==> src/rtl/game_pkg.sv <==
// Shared game types: tile and direction codes, mover FSM states and
// the board-map coordinate-to-address helper.
package game_pkg;

    typedef logic [2:0] tile_t;
    typedef logic [2:0] dir_t;

    localparam tile_t TILE   = 3'b000;
    localparam tile_t PLAYER = 3'b001;
    localparam tile_t WALL   = 3'b010;
    localparam tile_t BLOCK  = 3'b011;

    localparam dir_t DIR_IDLE  = 3'b000;
    localparam dir_t DIR_UP    = 3'b001;
    localparam dir_t DIR_RIGHT = 3'b010;
    localparam dir_t DIR_DOWN  = 3'b011;
    localparam dir_t DIR_LEFT  = 3'b100;

    typedef enum logic [2:0] {
        ST_IDLE   = 3'd0,
        ST_CALC   = 3'd1,
        ST_REJECT = 3'd2,
        ST_WR_OLD = 3'd3,
        ST_WR_NEW = 3'd4,
        ST_UPDATE = 3'd5
    } mover_state_e;

    function automatic logic dir_is_move(input dir_t d);
        return (d >= DIR_UP) && (d <= DIR_LEFT);
    endfunction

    // Row-major address; callers truncate to their RAM address width.
    function automatic int coord_to_addr(input int x, input int y, input int grid_w);
        return y * grid_w + x;
    endfunction

endpackage

==> src/rtl/grid_step.sv <==
// One-cell step on the board: next coordinate for a direction, an
// off-grid flag (no wrap-around) and the map address of the current cell.
module grid_step
    import game_pkg::*;
#(
    parameter int GRID_W = 16,
    parameter int GRID_H = 12,
    parameter int XW     = 4,
    parameter int YW     = 4,
    parameter int ADDR_W = 8
) (
    input  logic [XW-1:0]     x,
    input  logic [YW-1:0]     y,
    input  dir_t              dir,
    output logic [XW-1:0]     nx,
    output logic [YW-1:0]     ny,
    output logic              oob,
    output logic [ADDR_W-1:0] addr
);

    int addr_full_s;

    // Neighbour coordinate and edge detection for the requested direction.
    always_comb begin
        nx  = x;
        ny  = y;
        oob = 1'b0;
        case (dir)
            DIR_UP: begin
                if (y == YW'(0)) oob = 1'b1;
                else             ny  = y - YW'(1);
            end
            DIR_DOWN: begin
                if (y == YW'(GRID_H - 1)) oob = 1'b1;
                else                      ny  = y + YW'(1);
            end
            DIR_LEFT: begin
                if (x == XW'(0)) oob = 1'b1;
                else             nx  = x - XW'(1);
            end
            DIR_RIGHT: begin
                if (x == XW'(GRID_W - 1)) oob = 1'b1;
                else                      nx  = x + XW'(1);
            end
            default: begin
                nx  = x;
                ny  = y;
                oob = 1'b0;
            end
        endcase
    end

    // Address of the cell currently addressed by x/y.
    always_comb begin
        addr_full_s = coord_to_addr(int'(x), int'(y), GRID_W);
    end

    assign addr = addr_full_s[ADDR_W-1:0];

endmodule

==> src/rtl/player_mover.sv <==
// Applies an accepted move to the board map (clear old cell, set new cell)
// and then commits the new player coordinates and the saturating move count.
module player_mover
    import game_pkg::*;
#(
    parameter int GRID_W  = 16,
    parameter int GRID_H  = 12,
    parameter int XW      = 4,
    parameter int YW      = 4,
    parameter int ADDR_W  = 8,
    parameter int START_X = 5,
    parameter int START_Y = 5,
    parameter int CNT_W   = 10
) (
    input  logic              clk,
    input  logic              resetn,
    input  logic              ld,
    input  dir_t              dir,
    output logic              wr_en,
    output logic [ADDR_W-1:0] wr_addr,
    output tile_t             wr_data,
    input  logic              wr_ack,
    output logic              busy,
    output logic              done,
    output logic              err,
    output logic [XW-1:0]     player_x,
    output logic [YW-1:0]     player_y,
    output logic [CNT_W-1:0]  move_count
);

    if (GRID_W * GRID_H > (1 << ADDR_W)) begin : g_addr_check
        $error("player_mover: GRID_W*GRID_H does not fit in ADDR_W address bits");
    end

    mover_state_e      state_r, state_next_s;
    dir_t              dir_q_r;
    logic [XW-1:0]     nx_r, px_r, step_nx_s;
    logic [YW-1:0]     ny_r, py_r, step_ny_s;
    logic [CNT_W-1:0]  cnt_r;
    logic              step_oob_s;
    logic [ADDR_W-1:0] cur_addr_s, new_addr_s;
    int                new_addr_full_s;

    logic              wr_en_r, wr_en_next_s;
    logic [ADDR_W-1:0] wr_addr_r, wr_addr_next_s;
    tile_t             wr_data_r, wr_data_next_s;
    logic              busy_r, busy_next_s;
    logic              done_r, done_next_s;
    logic              err_r, err_next_s;

    grid_step #(
        .GRID_W (GRID_W),
        .GRID_H (GRID_H),
        .XW     (XW),
        .YW     (YW),
        .ADDR_W (ADDR_W)
    ) u_grid_step (
        .x    (px_r),
        .y    (py_r),
        .dir  (dir_q_r),
        .nx   (step_nx_s),
        .ny   (step_ny_s),
        .oob  (step_oob_s),
        .addr (cur_addr_s)
    );

    // Map address of the latched destination cell.
    always_comb begin
        new_addr_full_s = coord_to_addr(int'(nx_r), int'(ny_r), GRID_W);
    end

    assign new_addr_s = new_addr_full_s[ADDR_W-1:0];

    // Next state, then the Moore outputs of that state so they can be registered.
    always_comb begin
        state_next_s   = state_r;
        wr_en_next_s   = 1'b0;
        wr_addr_next_s = {ADDR_W{1'b0}};
        wr_data_next_s = TILE;
        busy_next_s    = 1'b0;
        done_next_s    = 1'b0;
        err_next_s     = 1'b0;

        case (state_r)
            ST_IDLE: begin
                if (ld && dir_is_move(dir)) state_next_s = ST_CALC;
                else                        state_next_s = ST_IDLE;
            end
            ST_CALC: begin
                if (step_oob_s) state_next_s = ST_REJECT;
                else            state_next_s = ST_WR_OLD;
            end
            ST_REJECT: state_next_s = ST_IDLE;
            ST_WR_OLD: begin
                if (wr_ack) state_next_s = ST_WR_NEW;
                else        state_next_s = ST_WR_OLD;
            end
            ST_WR_NEW: begin
                if (wr_ack) state_next_s = ST_UPDATE;
                else        state_next_s = ST_WR_NEW;
            end
            ST_UPDATE: state_next_s = ST_IDLE;
            default:   state_next_s = ST_IDLE;
        endcase

        // Player position is stable until UPDATE, so cur_addr_s is the old cell.
        case (state_next_s)
            ST_IDLE: busy_next_s = 1'b0;
            ST_CALC: busy_next_s = 1'b1;
            ST_REJECT: begin
                busy_next_s = 1'b1;
                err_next_s  = 1'b1;
            end
            ST_WR_OLD: begin
                busy_next_s    = 1'b1;
                wr_en_next_s   = 1'b1;
                wr_addr_next_s = cur_addr_s;
                wr_data_next_s = TILE;
            end
            ST_WR_NEW: begin
                busy_next_s    = 1'b1;
                wr_en_next_s   = 1'b1;
                wr_addr_next_s = new_addr_s;
                wr_data_next_s = PLAYER;
            end
            ST_UPDATE: begin
                busy_next_s = 1'b1;
                done_next_s = 1'b1;
            end
            default: busy_next_s = 1'b0;
        endcase
    end

    // State, latched move operands, player position, counter and output registers.
    always_ff @(posedge clk) begin
        if (!resetn) begin
            state_r   <= ST_IDLE;
            dir_q_r   <= DIR_IDLE;
            nx_r      <= XW'(START_X);
            ny_r      <= YW'(START_Y);
            px_r      <= XW'(START_X);
            py_r      <= YW'(START_Y);
            cnt_r     <= {CNT_W{1'b0}};
            wr_en_r   <= 1'b0;
            wr_addr_r <= {ADDR_W{1'b0}};
            wr_data_r <= TILE;
            busy_r    <= 1'b0;
            done_r    <= 1'b0;
            err_r     <= 1'b0;
        end else begin
            state_r   <= state_next_s;
            wr_en_r   <= wr_en_next_s;
            wr_addr_r <= wr_addr_next_s;
            wr_data_r <= wr_data_next_s;
            busy_r    <= busy_next_s;
            done_r    <= done_next_s;
            err_r     <= err_next_s;
            if (state_r == ST_IDLE && state_next_s == ST_CALC) begin
                dir_q_r <= dir;
            end
            if (state_r == ST_CALC) begin
                nx_r <= step_nx_s;
                ny_r <= step_ny_s;
            end
            if (state_r == ST_UPDATE) begin
                px_r <= nx_r;
                py_r <= ny_r;
                if (cnt_r != {CNT_W{1'b1}}) cnt_r <= cnt_r + CNT_W'(1);
            end
        end
    end

    assign wr_en      = wr_en_r;
    assign wr_addr    = wr_addr_r;
    assign wr_data    = wr_data_r;
    assign busy       = busy_r;
    assign done       = done_r;
    assign err        = err_r;
    assign player_x   = px_r;
    assign player_y   = py_r;
    assign move_count = cnt_r;

endmodule

==> config.mk <==
export PLATFORM = ihp-sg13g2
export DESIGN_NAME = player_mover
export DESIGN_NICKNAME = d
export VERILOG_FILES = /design/src/rtl/game_pkg.sv /design/src/rtl/grid_step.sv /design/src/rtl/player_mover.sv
export SDC_FILE = /design/constraint.sdc
export NUM_CORES = 1
export LEC_CHECK = 0
export ABC_AREA = 1
export BUFFER_PORTS_ARGS = -buffer_cell sg13g2_buf_1
export CORE_MARGIN = 30
export CORE_UTILIZATION = 45
export DETAILED_ROUTE_END_ITERATION = 10
export PLACE_DENSITY_LB_ADDON = 0.08
export SKIP_CTS_REPAIR_TIMING = 1
export SLEW_MARGIN = 0
export SYNTH_ARGS = -nofsm -noshare
export SYNTH_HDL_FRONTEND = slang
export SYNTH_SLANG_ARGS = --single-unit
==> constraint.sdc <==
create_clock -name clk -period 2.1 [get_ports clk]
set_clock_uncertainty 0.1 [all_clocks]
set_input_delay 0.105 -clock clk [delete_from_list [all_inputs] [get_ports clk]]
set_output_delay 0.105 -clock clk [all_outputs]
set_load 0.1 [all_outputs]
After elaboration in Yosys (flattened, before gate mapping)
Cells that the tools add are included.
{"block": "word_totals", "reg_bits": 47, "in_bits": 7, "output_inout_bits": 33, "word_cells": 69}
{"block": "op_classes", "n_addsub": 7, "order_cmp": 2, "eq_ne": 16, "n_mux": 22, "reduce_logical": 9}
{"op": "8-bit by 4-bit adder with 8-bit output", "count": 2}
{"op": "4-bit 2-to-1 mux", "count": 4}
{"op": "4-bit one-hot mux with 2 select lines", "count": 2}
{"op": "8-bit one-hot mux with 2 select lines", "count": 1}
{"op": "3-bit by 2-bit equality test with 1-bit output, second input constant", "count": 5}
{"op": "3-bit equality test, second input constant", "count": 5}
{"op": "1-bit 2-to-1 mux", "count": 12}
{"op": "3-bit one-hot mux with 4 select lines", "count": 1}
{"op": "10-bit by 1-bit adder with 10-bit output, second input constant", "count": 1}
{"op": "10-bit inequality test, second input constant", "count": 1}
{"op": "3-bit by 1-bit equality test with 1-bit output, second input constant", "count": 3}
{"op": "4-bit by 1-bit adder with 4-bit output, second input constant", "count": 2}
{"op": "4-bit equality test, second input constant", "count": 2}
{"op": "4-bit logical NOT", "count": 2}
{"op": "4-bit by 1-bit subtractor with 4-bit output, second input constant", "count": 2}
{"op": "5-bit OR reduction", "count": 1}
{"op": "1-bit one-hot mux with 4 select lines", "count": 1}
{"op": "3-bit by 1-bit >= comparator with 1-bit output, second input constant", "count": 1}
{"op": "3-bit <= comparator, second input constant", "count": 1}
{"op": "1-bit logical AND", "count": 3}
{"op": "3-bit logical NOT", "count": 1}
{"op": "3-bit 2-to-1 mux", "count": 1}
{"op": "2-bit AND reduction", "count": 1}
{"op": "2-bit OR reduction", "count": 1}

Logic depth before layout (Yosys ltp)
Gate-level depths: netlist (run 1).
{"block": "logic_depth", "word_depth": 8, "depth_mapped": 11, "ltp_nobuf": 11}

Modules after synthesis
From an unflattened synthesis (run 1), not the netlist that was laid out.
{"block": "unflattened", "hier_cells": 332, "area_unflattened_um2": 4555.9}
{"module": "player_mover", "n_inst": 1, "cells_per_inst": 238, "area_per_inst_um2": 3792.1, "seq_area_each_um2": 2204.5}
{"module": "grid_step", "n_inst": 1, "cells_per_inst": 94, "area_per_inst_um2": 763.8, "seq_area_each_um2": 0.0}

Worst setup path before layout (run 1)
No wires, ideal clock.
{"block": "synth_path", "path_kind": "reg-to-reg", "start": "reg cnt_r[2] (netlist: move_count[2])", "end": "reg cnt_r[0] (netlist: move_count[0])", "setup_time_ps": 121, "arrival_time_ps": 1466, "t_required_ps": 1879, "path_slack_ps": 413, "stages_incl_launch_ff": 11, "n_path_buf": 1, "synth_period_minus_slack_ps": 1687, "cell_sequence": "dfrbpq_1 > inv_1 > nor3_2 > nand3_1 > nor3_2 > nand3_1 > buf_4 > nand2_2 > inv_2 > nor2_1 > nor2_1"}
{"block": "synth_between", "elab_chain_cells": 2}
{"item": "from (decl)", "line_no": "player_mover.sv:39", "source": "logic [CNT_W-1:0] cnt_r;"}
{"item": "from (signal assigned)", "line_no": "player_mover.sv:143", "source": "cnt_r <= {CNT_W{1'b0}};"}
{"item": "from (signal assigned)", "line_no": "player_mover.sv:168", "source": "if (cnt_r != {CNT_W{1'b1}}) cnt_r <= cnt_r + CNT_W'(1);"}
{"item": "10-bit inequality test", "line_no": "player_mover.sv:168"}
{"item": "2-bit AND reduction (no line)"}
Every way passes these cells.
A chain may end at the register's enable or synchronous reset.

Worst setup path after layout (run 1)
{"block": "layout_path", "start": "reg cnt_r[0] (netlist: move_count[0])", "end": "reg cnt_r[1] (netlist: move_count[1])"}
{"block": "layout_between", "elab_chain_cells": 2, "elab_cells_between_ends": 3, "cone_classes": "1 x add/sub; 1 x eq/ne; 1 x reduce/logical"}
{"item": "branches (longest 2 deep; another with 10-bit by 1-bit adder with 10-bit output)"}
Parallel ways; which one is timed is not known.

==> results of run 1 <==
-- cell usage after synthesis --
master	number
a221oi_1	2
nor3_2	4
nor2_2	3
and2_1	3
nor2b_1	9
nor3_1	9
o21ai_1	25
dfrbpq_1	45
buf_4	2
nand2b_1	2
and3_1	1
buf_1	8
nand2_2	7
a21o_1	1
tielo	1
tiehi	1
a21oi_2	1
inv_2	2
nand3_1	19
nand2_1	23
a21oi_1	30
nor2_1	58
xnor2_1	6
xor2_1	1
nand2b_2	1
inv_1	34
a22oi_1	1
-- critical path, delay by kind of cell, from the launching register on --
| family | cells | cell delay [ps] |
|---|---|---|
| simple gates | 8 | 1000 |
| buf+inv | 2 | 240 |
| flops | 1 | 250 |
-- routing by layer --
metal	routed length, µm	global-route usage [%]	part of all wire (%)	up-vias
Metal1	-	-	-	1153
Metal2	4110	11.4	52	857
Metal3	3660	7.48	46	24
Metal4	133	0	1.7	2
Metal5	4	0	0.051	-
-- final timing paths --
| path | slack, ps | from | endpoint |
|---|---|---|---|
| setup / recovery | 420 | move_count[0]$_SDFFE_PN0P_ | move_count[1]$_SDFFE_PN0P_ |
| hold / removal | 3 | dir[0] | dir_q_r[0]$_SDFFE_PN0P_ |
| setup reg to reg | 420 | move_count[0]$_SDFFE_PN0P_ | move_count[1]$_SDFFE_PN0P_ |
| hold reg to reg | 200 | move_count[9]$_SDFFE_PN0P_ | move_count[9]$_SDFFE_PN0P_ |
-- power breakdown --
| part | switching [mW] | internal [mW] |
|---|---|---|
| clock network | 0.190 | 0.162 |
| logic | 0.0893 | 0.0379 |
| registers | 0.0102 | 1.17 |
-- state kept, by name, indices dropped and copies added, names as in the netlist, 3 cells and up --
name        count
move_count     10
wr_addr         8
nx_r            4
ny_r            4
player_x        4
player_y        4
dir_q_r         3
state_r         3
-- area by class of cell --
cell class | instances | area share (%)
Sequential cell | 45 | 42.7
Multi-Input combinational cell | 206 | 35.6
Timing Repair Buffer | 54 | 8.30
Tie cell | 47 | 6.61
Inverter | 36 | 3.87
Clock buffer | 9 | 2.53
Clock inverter | 3 | 0.317
-- logic make-up after synthesis --
family | Yosys count | share of synthesized area [%]
AND/OR/NAND/NOR | 139 | 26.9
AO/OA/AOI/OAI | 60 | 13.0
buffers and inverters | 46 | 6.60
flip-flops | 45 | 50.8
XOR/XNOR | 7 | 2.34
other | 2 | 0.334
==> key figures, run 1 <==
GRT
  • Grt total ovfl: 0
  • Initial antenna violation count: 0
  • Number of global-route vias before repair: about 2100
  • First-pass GRT wire length: 12700 µm
  • GRT Util Overall: 4.62%
  • Largest net degree at the start of global routing: 9

Clock network
  • Clk Latency, worst-skew pair: around 230 ps
  • H-tree depth: 3
  • Bufs on Longest Clock Path: 2
  • CTS Root Cell: buf_4
  • TritonCTS clock tree: done
  • Clock sinks: 45
  • Clk slew on worst S/H paths: approximately 50 ps
  • Total CTS buffers: 9

Timing
  • Max-slew headroom: slightly above 80%
  • Setup WS post-layout: roughly 420 ps
  • Fmax: ~590 MHz
  • Endpoints failing setup: 0
  • Final Critical Period: 1680 ps
  • Final Cycle Share: around 80%
  • Worst Max-Slew Pin Slew: approximately 440 ps
  • Hold Slack: about 2.8 ps
  • Fin. max-slew vios: 0
  • Unrepaired setup endpoints after global routing: false
  • Setup TNS: 0 ps
  • Fin. Hold Viols: 0
  • Max-fanout violation count: 0

Setup path
  • Crit-path max FO: 6
  • CP Cell Sequence: nand2_2 > nor3_2 > nand3_1 > nor3_2 > nand3_1 > buf_1 > nand2_2 > inv_2 > nor2_1 > nor2_1
  • Critical Path Start Type: flip-flop
  • Worst R2R Path Depth: 10
  • CP endpoint kind: flip-flop
  • CP Class: flip-flop to flip-flop
  • WP data required: 2120 ps
  • Worst path arrival time: 1710 ps
  • Slowest cell on the critical path: dfrbpq_1
  • Max incr delay on CP: 250 ps

Placement
  • DP HPWL: about 6400 µm
  • Placed cell count: 384
  • I/O Buffers: 37
  • Placer congestion estimate: between 0.4 and 0.5
  • Pre-CTS setup slack: approximately 430 ps
  • Placed Area: about 5000 µm²

Min path
  • Hold path depth: 3
  • Worst Hold Class: input pin to flip-flop

Final layout
  • Area Growth Syn to Fin: 18.8%
  • Share of cells above drive strength 1: roughly 6.8%
  • Area of the multi-input gates: 1840 µm²
  • Commonest non-fill, non-tap cell in the layout: nor2_1
  • Register area: about 2200 µm²
  • Nets: slightly above 400
  • Non-Filler Instances: 400
  • # diodes: 0
  • Util after Layout: between 50% and 60%
  • Most frequent cells in the layout: 58 x nor2_1, 50 x buf_1, 45 x dfrbpq_1, 45 x tiehi, 37 x inv_1
  • Final non-filler cell area: around 5200 µm²
  • Fillers: between 500 and 600

Synthesis
  • Warnings from Yosys: 1
  • Yosys reg bits: 45
  • Area contributors post-synth: dfrbpq_1 51%, nor2_1 9.7%, a21oi_1 6.3%
  • Synth area leader: dfrbpq_1
  • Syn Area/Cell: approximately 15 µm²
  • Post-Synthesis Cells: between 200 and 300
  • Synth top area share: between 50% and 60%
  • Synthesized cell area: between 4000 and 5000 µm²
  • Sequential fraction of the synthesis area: 50.8%
  • Number of distinct library cells after synthesis: 27

Drt
  • Via count: 2036
  • Routed Antenna Nets: 0
  • DR pass1 iterations: 4
  • Routed wire length: 7910 µm
  • Number of remaining DRC errors: 0
  • DRT iter0 DRCs: between 100 and 150
  • Drt via density: 5.09
  • Per-cell routed wire length: just under 20 µm

Floorplanning
  • Die Width: approximately 160 µm
  • Die ar.: about 25000 µm²
  • Starting Density: between 40% and 50%
  • Die Ht: between 150 and 200 µm
  • Tapcells: 0
  • # IOs: 40
  • Row count: 25
  • Core area: 9250 µm²

Pwr
  • Power Density: approximately 320 nW/µm²
  • Peak supply drop: between 2 and 2.5 mV
  • Total chip power: 1.66 mW
  • Leakage: ~270 nW

Run
  • Max-Cap Viols: 0

Run status
  • Status: complete, no violations
Power figures use the tool's default switching activity.
==> run 2, diff against run 1 <==
- clock period: 2.1 -> 1.6 ns (I/O delays scaled with it)
==> run 2 against run 1 <==
Highest routed layer is now Metal4. Worst hold slack improved by 170 ps. Sequential power increased by 31%. Wire length increased by 5.1%. Clock power increased by 39%. Critical path type unchanged. Total power increased by 34%. Die area unchanged. Final cell count increased by 3.3%. First-iteration DRC count increased by 6.5%. Largest power group unchanged.
==> key figures, run 2 (synthesized netlist as in run 1, its figures left out) <==
Clock network
  • Bufs on Longest Clock Path: 2
  • Clock sinks: 45
  • Clk Latency, worst-skew pair: ~240 ps
  • Total CTS buffers: 9
  • H-tree depth: 3
  • TritonCTS clock tree: done
  • Clk slew on worst S/H paths: ~50 ps
  • CTS Root Cell: buf_4

Setup path
  • Most frequent CP cell: nor2_1
  • Critical Path Start Type: flip-flop
  • Slowest cell on the critical path: dfrbpq_2
  • CP Class: flip-flop to flip-flop
  • CP endpoint: wr_addr[5]$_SDFF_PN0_
  • Max incr delay on CP: between 200 and 250 ps
  • CP Cell Sequence: nand2_1 > nor2_1 > nand2_1 > nor2_2 > nor2_1 > nand3_1 > nand2_2 > nand2b_2 > buf_1 > nor2_1 > nor2_1 > nor2_1
  • R2r endpoint: wr_addr[5]$_SDFF_PN0_
  • WP buf/inv: 1
  • Critical path depth: 12
  • Worst path arrival time: 1510 ps
  • Worst R2R Path Depth: 12
  • Crit-path max FO: 7
  • R2R Setup Slk: 120 ps
  • CP endpoint kind: flip-flop
  • Worst setup path start: player_x[1]$_SDFFE_PN0P_
  • WP data required: 1630 ps
  • Reg2reg start: player_x[1]$_SDFFE_PN0P_
  • CP top delay family: simple AND/OR/NAND/NOR gates

Timing
  • Fin. max-slew vios: 0
  • Fin. Hold Viols: 0
  • Max-slew headroom: slightly above 80%
  • Unrepaired setup endpoints after global routing: false
  • Endpoints failing setup: 0
  • Final Cycle Share: around 90%
  • Final Critical Period: 1480 ps
  • Max-fanout violation count: 0
  • Worst Max-Slew Pin Slew: roughly 440 ps
  • Fmax: about 670 MHz

Placement
  • I/O Buffers: 37
  • DP HPWL: around 6600 µm
  • Placed cell count: between 300 and 400
  • Placer congestion estimate: a little under 0.5

Final layout
  • Max reg flops: 10
  • Non-Filler Instances: roughly 410
  • # diodes: 0
  • Nets: 416
  • Area Growth Syn to Fin: 22.3%
  • Most frequent cells in the layout: 58 x nor2_1, 58 x buf_1, 45 x tiehi, 38 x dfrbpq_1, 37 x inv_1
  • Share of cells above drive strength 1: under 10%

Drt
  • Via count: about 2100
  • Per-cell routed wire length: between 20 and 25 µm
  • DR pass1 iterations: 4
  • Routed wire length: between 8000 and 9000 µm
  • Number of remaining DRC errors: 0
  • DRT iter0 DRCs: 114
  • Routed Antenna Nets: 0
  • Drt via density: slightly above 5

GRT
  • Largest net degree at the start of global routing: 9
  • Number of global-route vias before repair: about 2200
  • GRT Util Overall: under 10%
  • Initial antenna violation count: 0
  • First-pass GRT wire length: between 10000 and 15000 µm
  • Grt total ovfl: 0

Floorplanning
  • Die Ht: around 160 µm
  • Row count: 25
  • Core area: 9250 µm²
  • Starting Density: 46.9%
  • # IOs: 40
  • Tapcells: 0
  • Die Width: 158 µm
  • Die ar.: 25000 µm²

Run status
  • Status: complete, no violations

Pwr
  • Total chip power: 2.22 mW
  • Power Density: around 420 nW/µm²
  • Peak supply drop: 2.84 mV
  • Leakage: between 200 and 300 nW

Min path
  • HP Start: ld
  • Worst Hold Class: input pin to flip-flop

Run
  • Max-Cap Viols: 0
-- run 2: worst min-delay path by stage --
| stage | end | slack (ps) | cells after the start |
|---|---|---|---|
| global placement | player_x[1]$_SDFFE_PN0P_ | 160 | 3 |
| floorplan | done$_SDFF_PN0_ | 80 | 2 |
| finish | busy$_SDFF_PN0_ | 170 | 6 |
| CTS | player_x[1]$_SDFFE_PN0P_ | -90 | 3 |
| global route | busy$_SDFF_PN0_ | 200 | 6 |
| detailed placement | player_x[1]$_SDFFE_PN0P_ | 160 | 3 |
-- run 2: area by class of cell --
cell class | count | area (µm²)
clock buffers | 12 | 152
clock inverters | 3 | 16.3
fillers | 521 | 3940
inverters | 36 | 200
multi-input cells | 206 | 1850
flip-flops and latches | 45 | 2220
tie cells | 47 | 341
repair buffers | 64 | 535
-- run 2: tightest hold or removal path: stages --
cell	delay [ps]
buf_1	50
nand2_1	30
nor3_1	50
nand2_2	40
buf_1	140
a21oi_1	80
-- run 2: stage by stage --
stage | worst slack, ps | TNS, ps | hold slack, ps | area [µm²] | utilization (%)
2_1_floorplan | 17.5 | 0 | 79.2 | 4680 | -
3_3_place_gp | 50.3 | 0 | 159 | 5000 | 54.0
3_5_place_dp | -10.5 | -11.6 | 163 | 5000 | 54.0
4_1_cts | -49.6 | -202 | -92.0 | 5160 | 55.8
5_1_grt | 12.8 | 0 | 201 | 5310 | 57.4
6_report | 116 | 0 | 173 | 5310 | 57.4
-- run 2: metal layers --
layer	GRT usage (%)	vias up	wire length, µm
Metal1	-	1177	-
Metal2	12.0	921	4280
Metal3	7.64	35	3860
Metal4	0	0	172
Metal5	0	-	0
-- run 2: power by group --
group | switching (mW) | internal (mW)
clock | 0.256 | 0.233
combinational | 0.122 | 0.0547
sequential | 0.0141 | 1.54
total | 0.392 | 1.82
==> run 3, diff against run 2 <==
- BUFFER_PORTS_ARGS: -buffer_cell sg13g2_buf_1 -> default
- DONT_BUFFER_PORTS: default -> 1
- PLACE_DENSITY_LB_ADDON: 0.08 -> 0.3
==> run 3 against run 2 <==
Clock power rose by 3%. Non-clock buffer count is 22 lower. Sequential power hardly changed. Wire length decreased by 0.67%. The run now ends with max-fanout violations unresolved. Highest routed layer unchanged. Final cell count fell by 5.1%. Register-to-register slack barely moved.
==> key figures, run 3 (synthesized netlist as in run 1, its figures left out) <==
Timing
  • Fin. max-slew vios: 0
  • Setup TNS: 0 ps
  • Setup WS post-layout: ~110 ps
  • Fmax: roughly 670 MHz
  • Final Critical Period: around 1500 ps
  • Fin. Hold Viols: 0
  • Max-slew headroom: approximately four fifths
  • Final Cycle Share: between 90% and 100%
  • Worst Max-Slew Pin Slew: about 480 ps
  • Endpoints failing setup: 0
  • Max-fanout violation count: 1
  • Hold Slack: roughly 36 ps

Min path
  • HP Start: wr_ack
  • Worst Hold Class: input pin to flip-flop
  • Hold path depth: 4
  • Worst Hold End: err$_SDFF_PN0_

Final layout
  • Share of cells above drive strength 1: 9.44%
  • Max reg flops: 10
  • Nets: around 400
  • Area Growth Syn to Fin: 19.0%
  • # diodes: 0
  • Non-Filler Instances: 392
  • Util after Layout: a little under three fifths
  • Final non-filler cell area: approximately 5200 µm²
  • Most frequent cells in the layout: 57 x nor2_1, 45 x tiehi, 38 x dfrbpq_1, 37 x inv_1, 36 x buf_1
  • Commonest non-fill, non-tap cell in the layout: nor2_1
  • Fillers: about 560

Floorplanning
  • Die Ht: approximately 160 µm
  • # IOs: 40
  • Core area: 9250 µm²
  • Tapcells: 0
  • Row count: 25
  • Starting Density: about 47%
  • Die Width: ~160 µm
  • Die ar.: approximately 25000 µm²

Placement
  • Placer congestion estimate: 0.496
  • DP HPWL: about 6400 µm
  • Placed cell count: approximately 370
  • Placed Area: between 4000 and 5000 µm²
  • I/O Buffers: 0
  • Pre-CTS setup slack: approximately 120 ps

Clock network
  • Total CTS buffers: 9
  • CTS Root Cell: buf_4
  • H-tree depth: 3
  • TritonCTS clock tree: done
  • Clock sinks: 45
  • Clk slew on worst S/H paths: roughly 50 ps
  • Clk Latency, worst-skew pair: between 200 and 250 ps
  • Bufs on Longest Clock Path: 2

Drt
  • Drt via density: around 5.3
  • Via count: ~2100
  • DRT iter0 DRCs: roughly 100
  • Routed Antenna Nets: 0
  • Routed wire length: 8260 µm
  • Per-cell routed wire length: 21.1 µm
  • Number of remaining DRC errors: 0
  • DR pass1 iterations: 4

Run status
  • Violated checks: max-fanout violations
  • Status: finished, violations left

Setup path
  • CP Class: flip-flop to flip-flop
  • R2R Setup Slk: ~110 ps
  • WP data required: ~1600 ps
  • Critical Path Start Type: flip-flop
  • Worst R2R Path Depth: 9
  • Crit-path max FO: 6
  • Worst path arrival time: around 1500 ps
  • R2r endpoint: wr_addr[7]$_SDFF_PN0_
  • Reg2reg start: player_y[0]$_SDFFE_PN1P_
  • CP endpoint kind: flip-flop

Run
  • Max-Cap Viols: 0

GRT
  • Initial antenna violation count: 0
  • Largest net degree at the start of global routing: 18
  • Grt total ovfl: 0
  • GRT Util Overall: 4.57%
  • Number of global-route vias before repair: approximately 2000
  • First-pass GRT wire length: between 10000 and 15000 µm

Pwr
  • Leakage: ~270 nW
  • Peak supply drop: between 3 and 4 mV
  • Total chip power: ~2.2 mW
  • Power Density: 430 nW/µm²
-- run 3: layout make-up --
type                       count  area [µm²]  share of cell area [%]
inverter                      36         200                    3.86
clock buffer                  13         160                    3.09
multi-input combinational    206        1850                    35.7
timing repair buffer          42         388                    7.51
clock inverter                 3        16.3                   0.316
tie                           47         341                    6.60
sequential                    45        2220                    42.9
-- run 3: routing by layer --
| layer | wire, µm | GRT usage, % | vias to the layer above |
|---|---|---|---|
| Metal4 | 204 | 0 | 0 |
| Metal3 | 3610 | 7.48 | 37 |
| Metal1 | - | - | 1132 |
| Metal5 | 0 | 0 | - |
| Metal2 | 4450 | 11.2 | 896 |
-- run 3: where the power goes --
group | internal, mW | switching, mW | total (mW)
Clock | 0.241 | 0.265 | 0.506
Sequential | 1.54 | 0.0336 | 1.57
Combinational | 0.0523 | 0.0971 | 0.149
-- run 3: worst max-delay path by stage --
| stage | startpoint | to | slack [ps] | cells after the start |
|---|---|---|---|---|
| 3_5_place_dp | dir_q_r[0]$_SDFFE_PN0P_ | wr_addr[7]$_SDFF_PN0_ | 120 | 11 |
| 6_report | player_y[0]$_SDFFE_PN1P_ | wr_addr[7]$_SDFF_PN0_ | 110 | 9 |
| 3_3_place_gp | dir_q_r[0]$_SDFFE_PN0P_ | wr_addr[1]$_SDFF_PN0_ | 130 | 11 |
| 2_1_floorplan | player_y[0]$_SDFFE_PN1P_ | wr_addr[0]$_SDFF_PN0_ | 20 | 9 |
| 4_1_cts | dir_q_r[0]$_SDFFE_PN0P_ | wr_addr[7]$_SDFF_PN0_ | 100 | 11 |
| 5_1_grt | move_count[1]$_SDFFE_PN0P_ | move_count[3]$_SDFFE_PN0P_ | -4 | 9 |
-- run 3: critical path: stages (launching register included) --
cell and delay [ps]:
dfrbpq_1 250, nand2_1 170, nor2_1 140, a21oi_2 110
nand3_1 100, nand3_1 150, nand2_2 70, nand2_2 80
buf_2 130, nor2_1 70
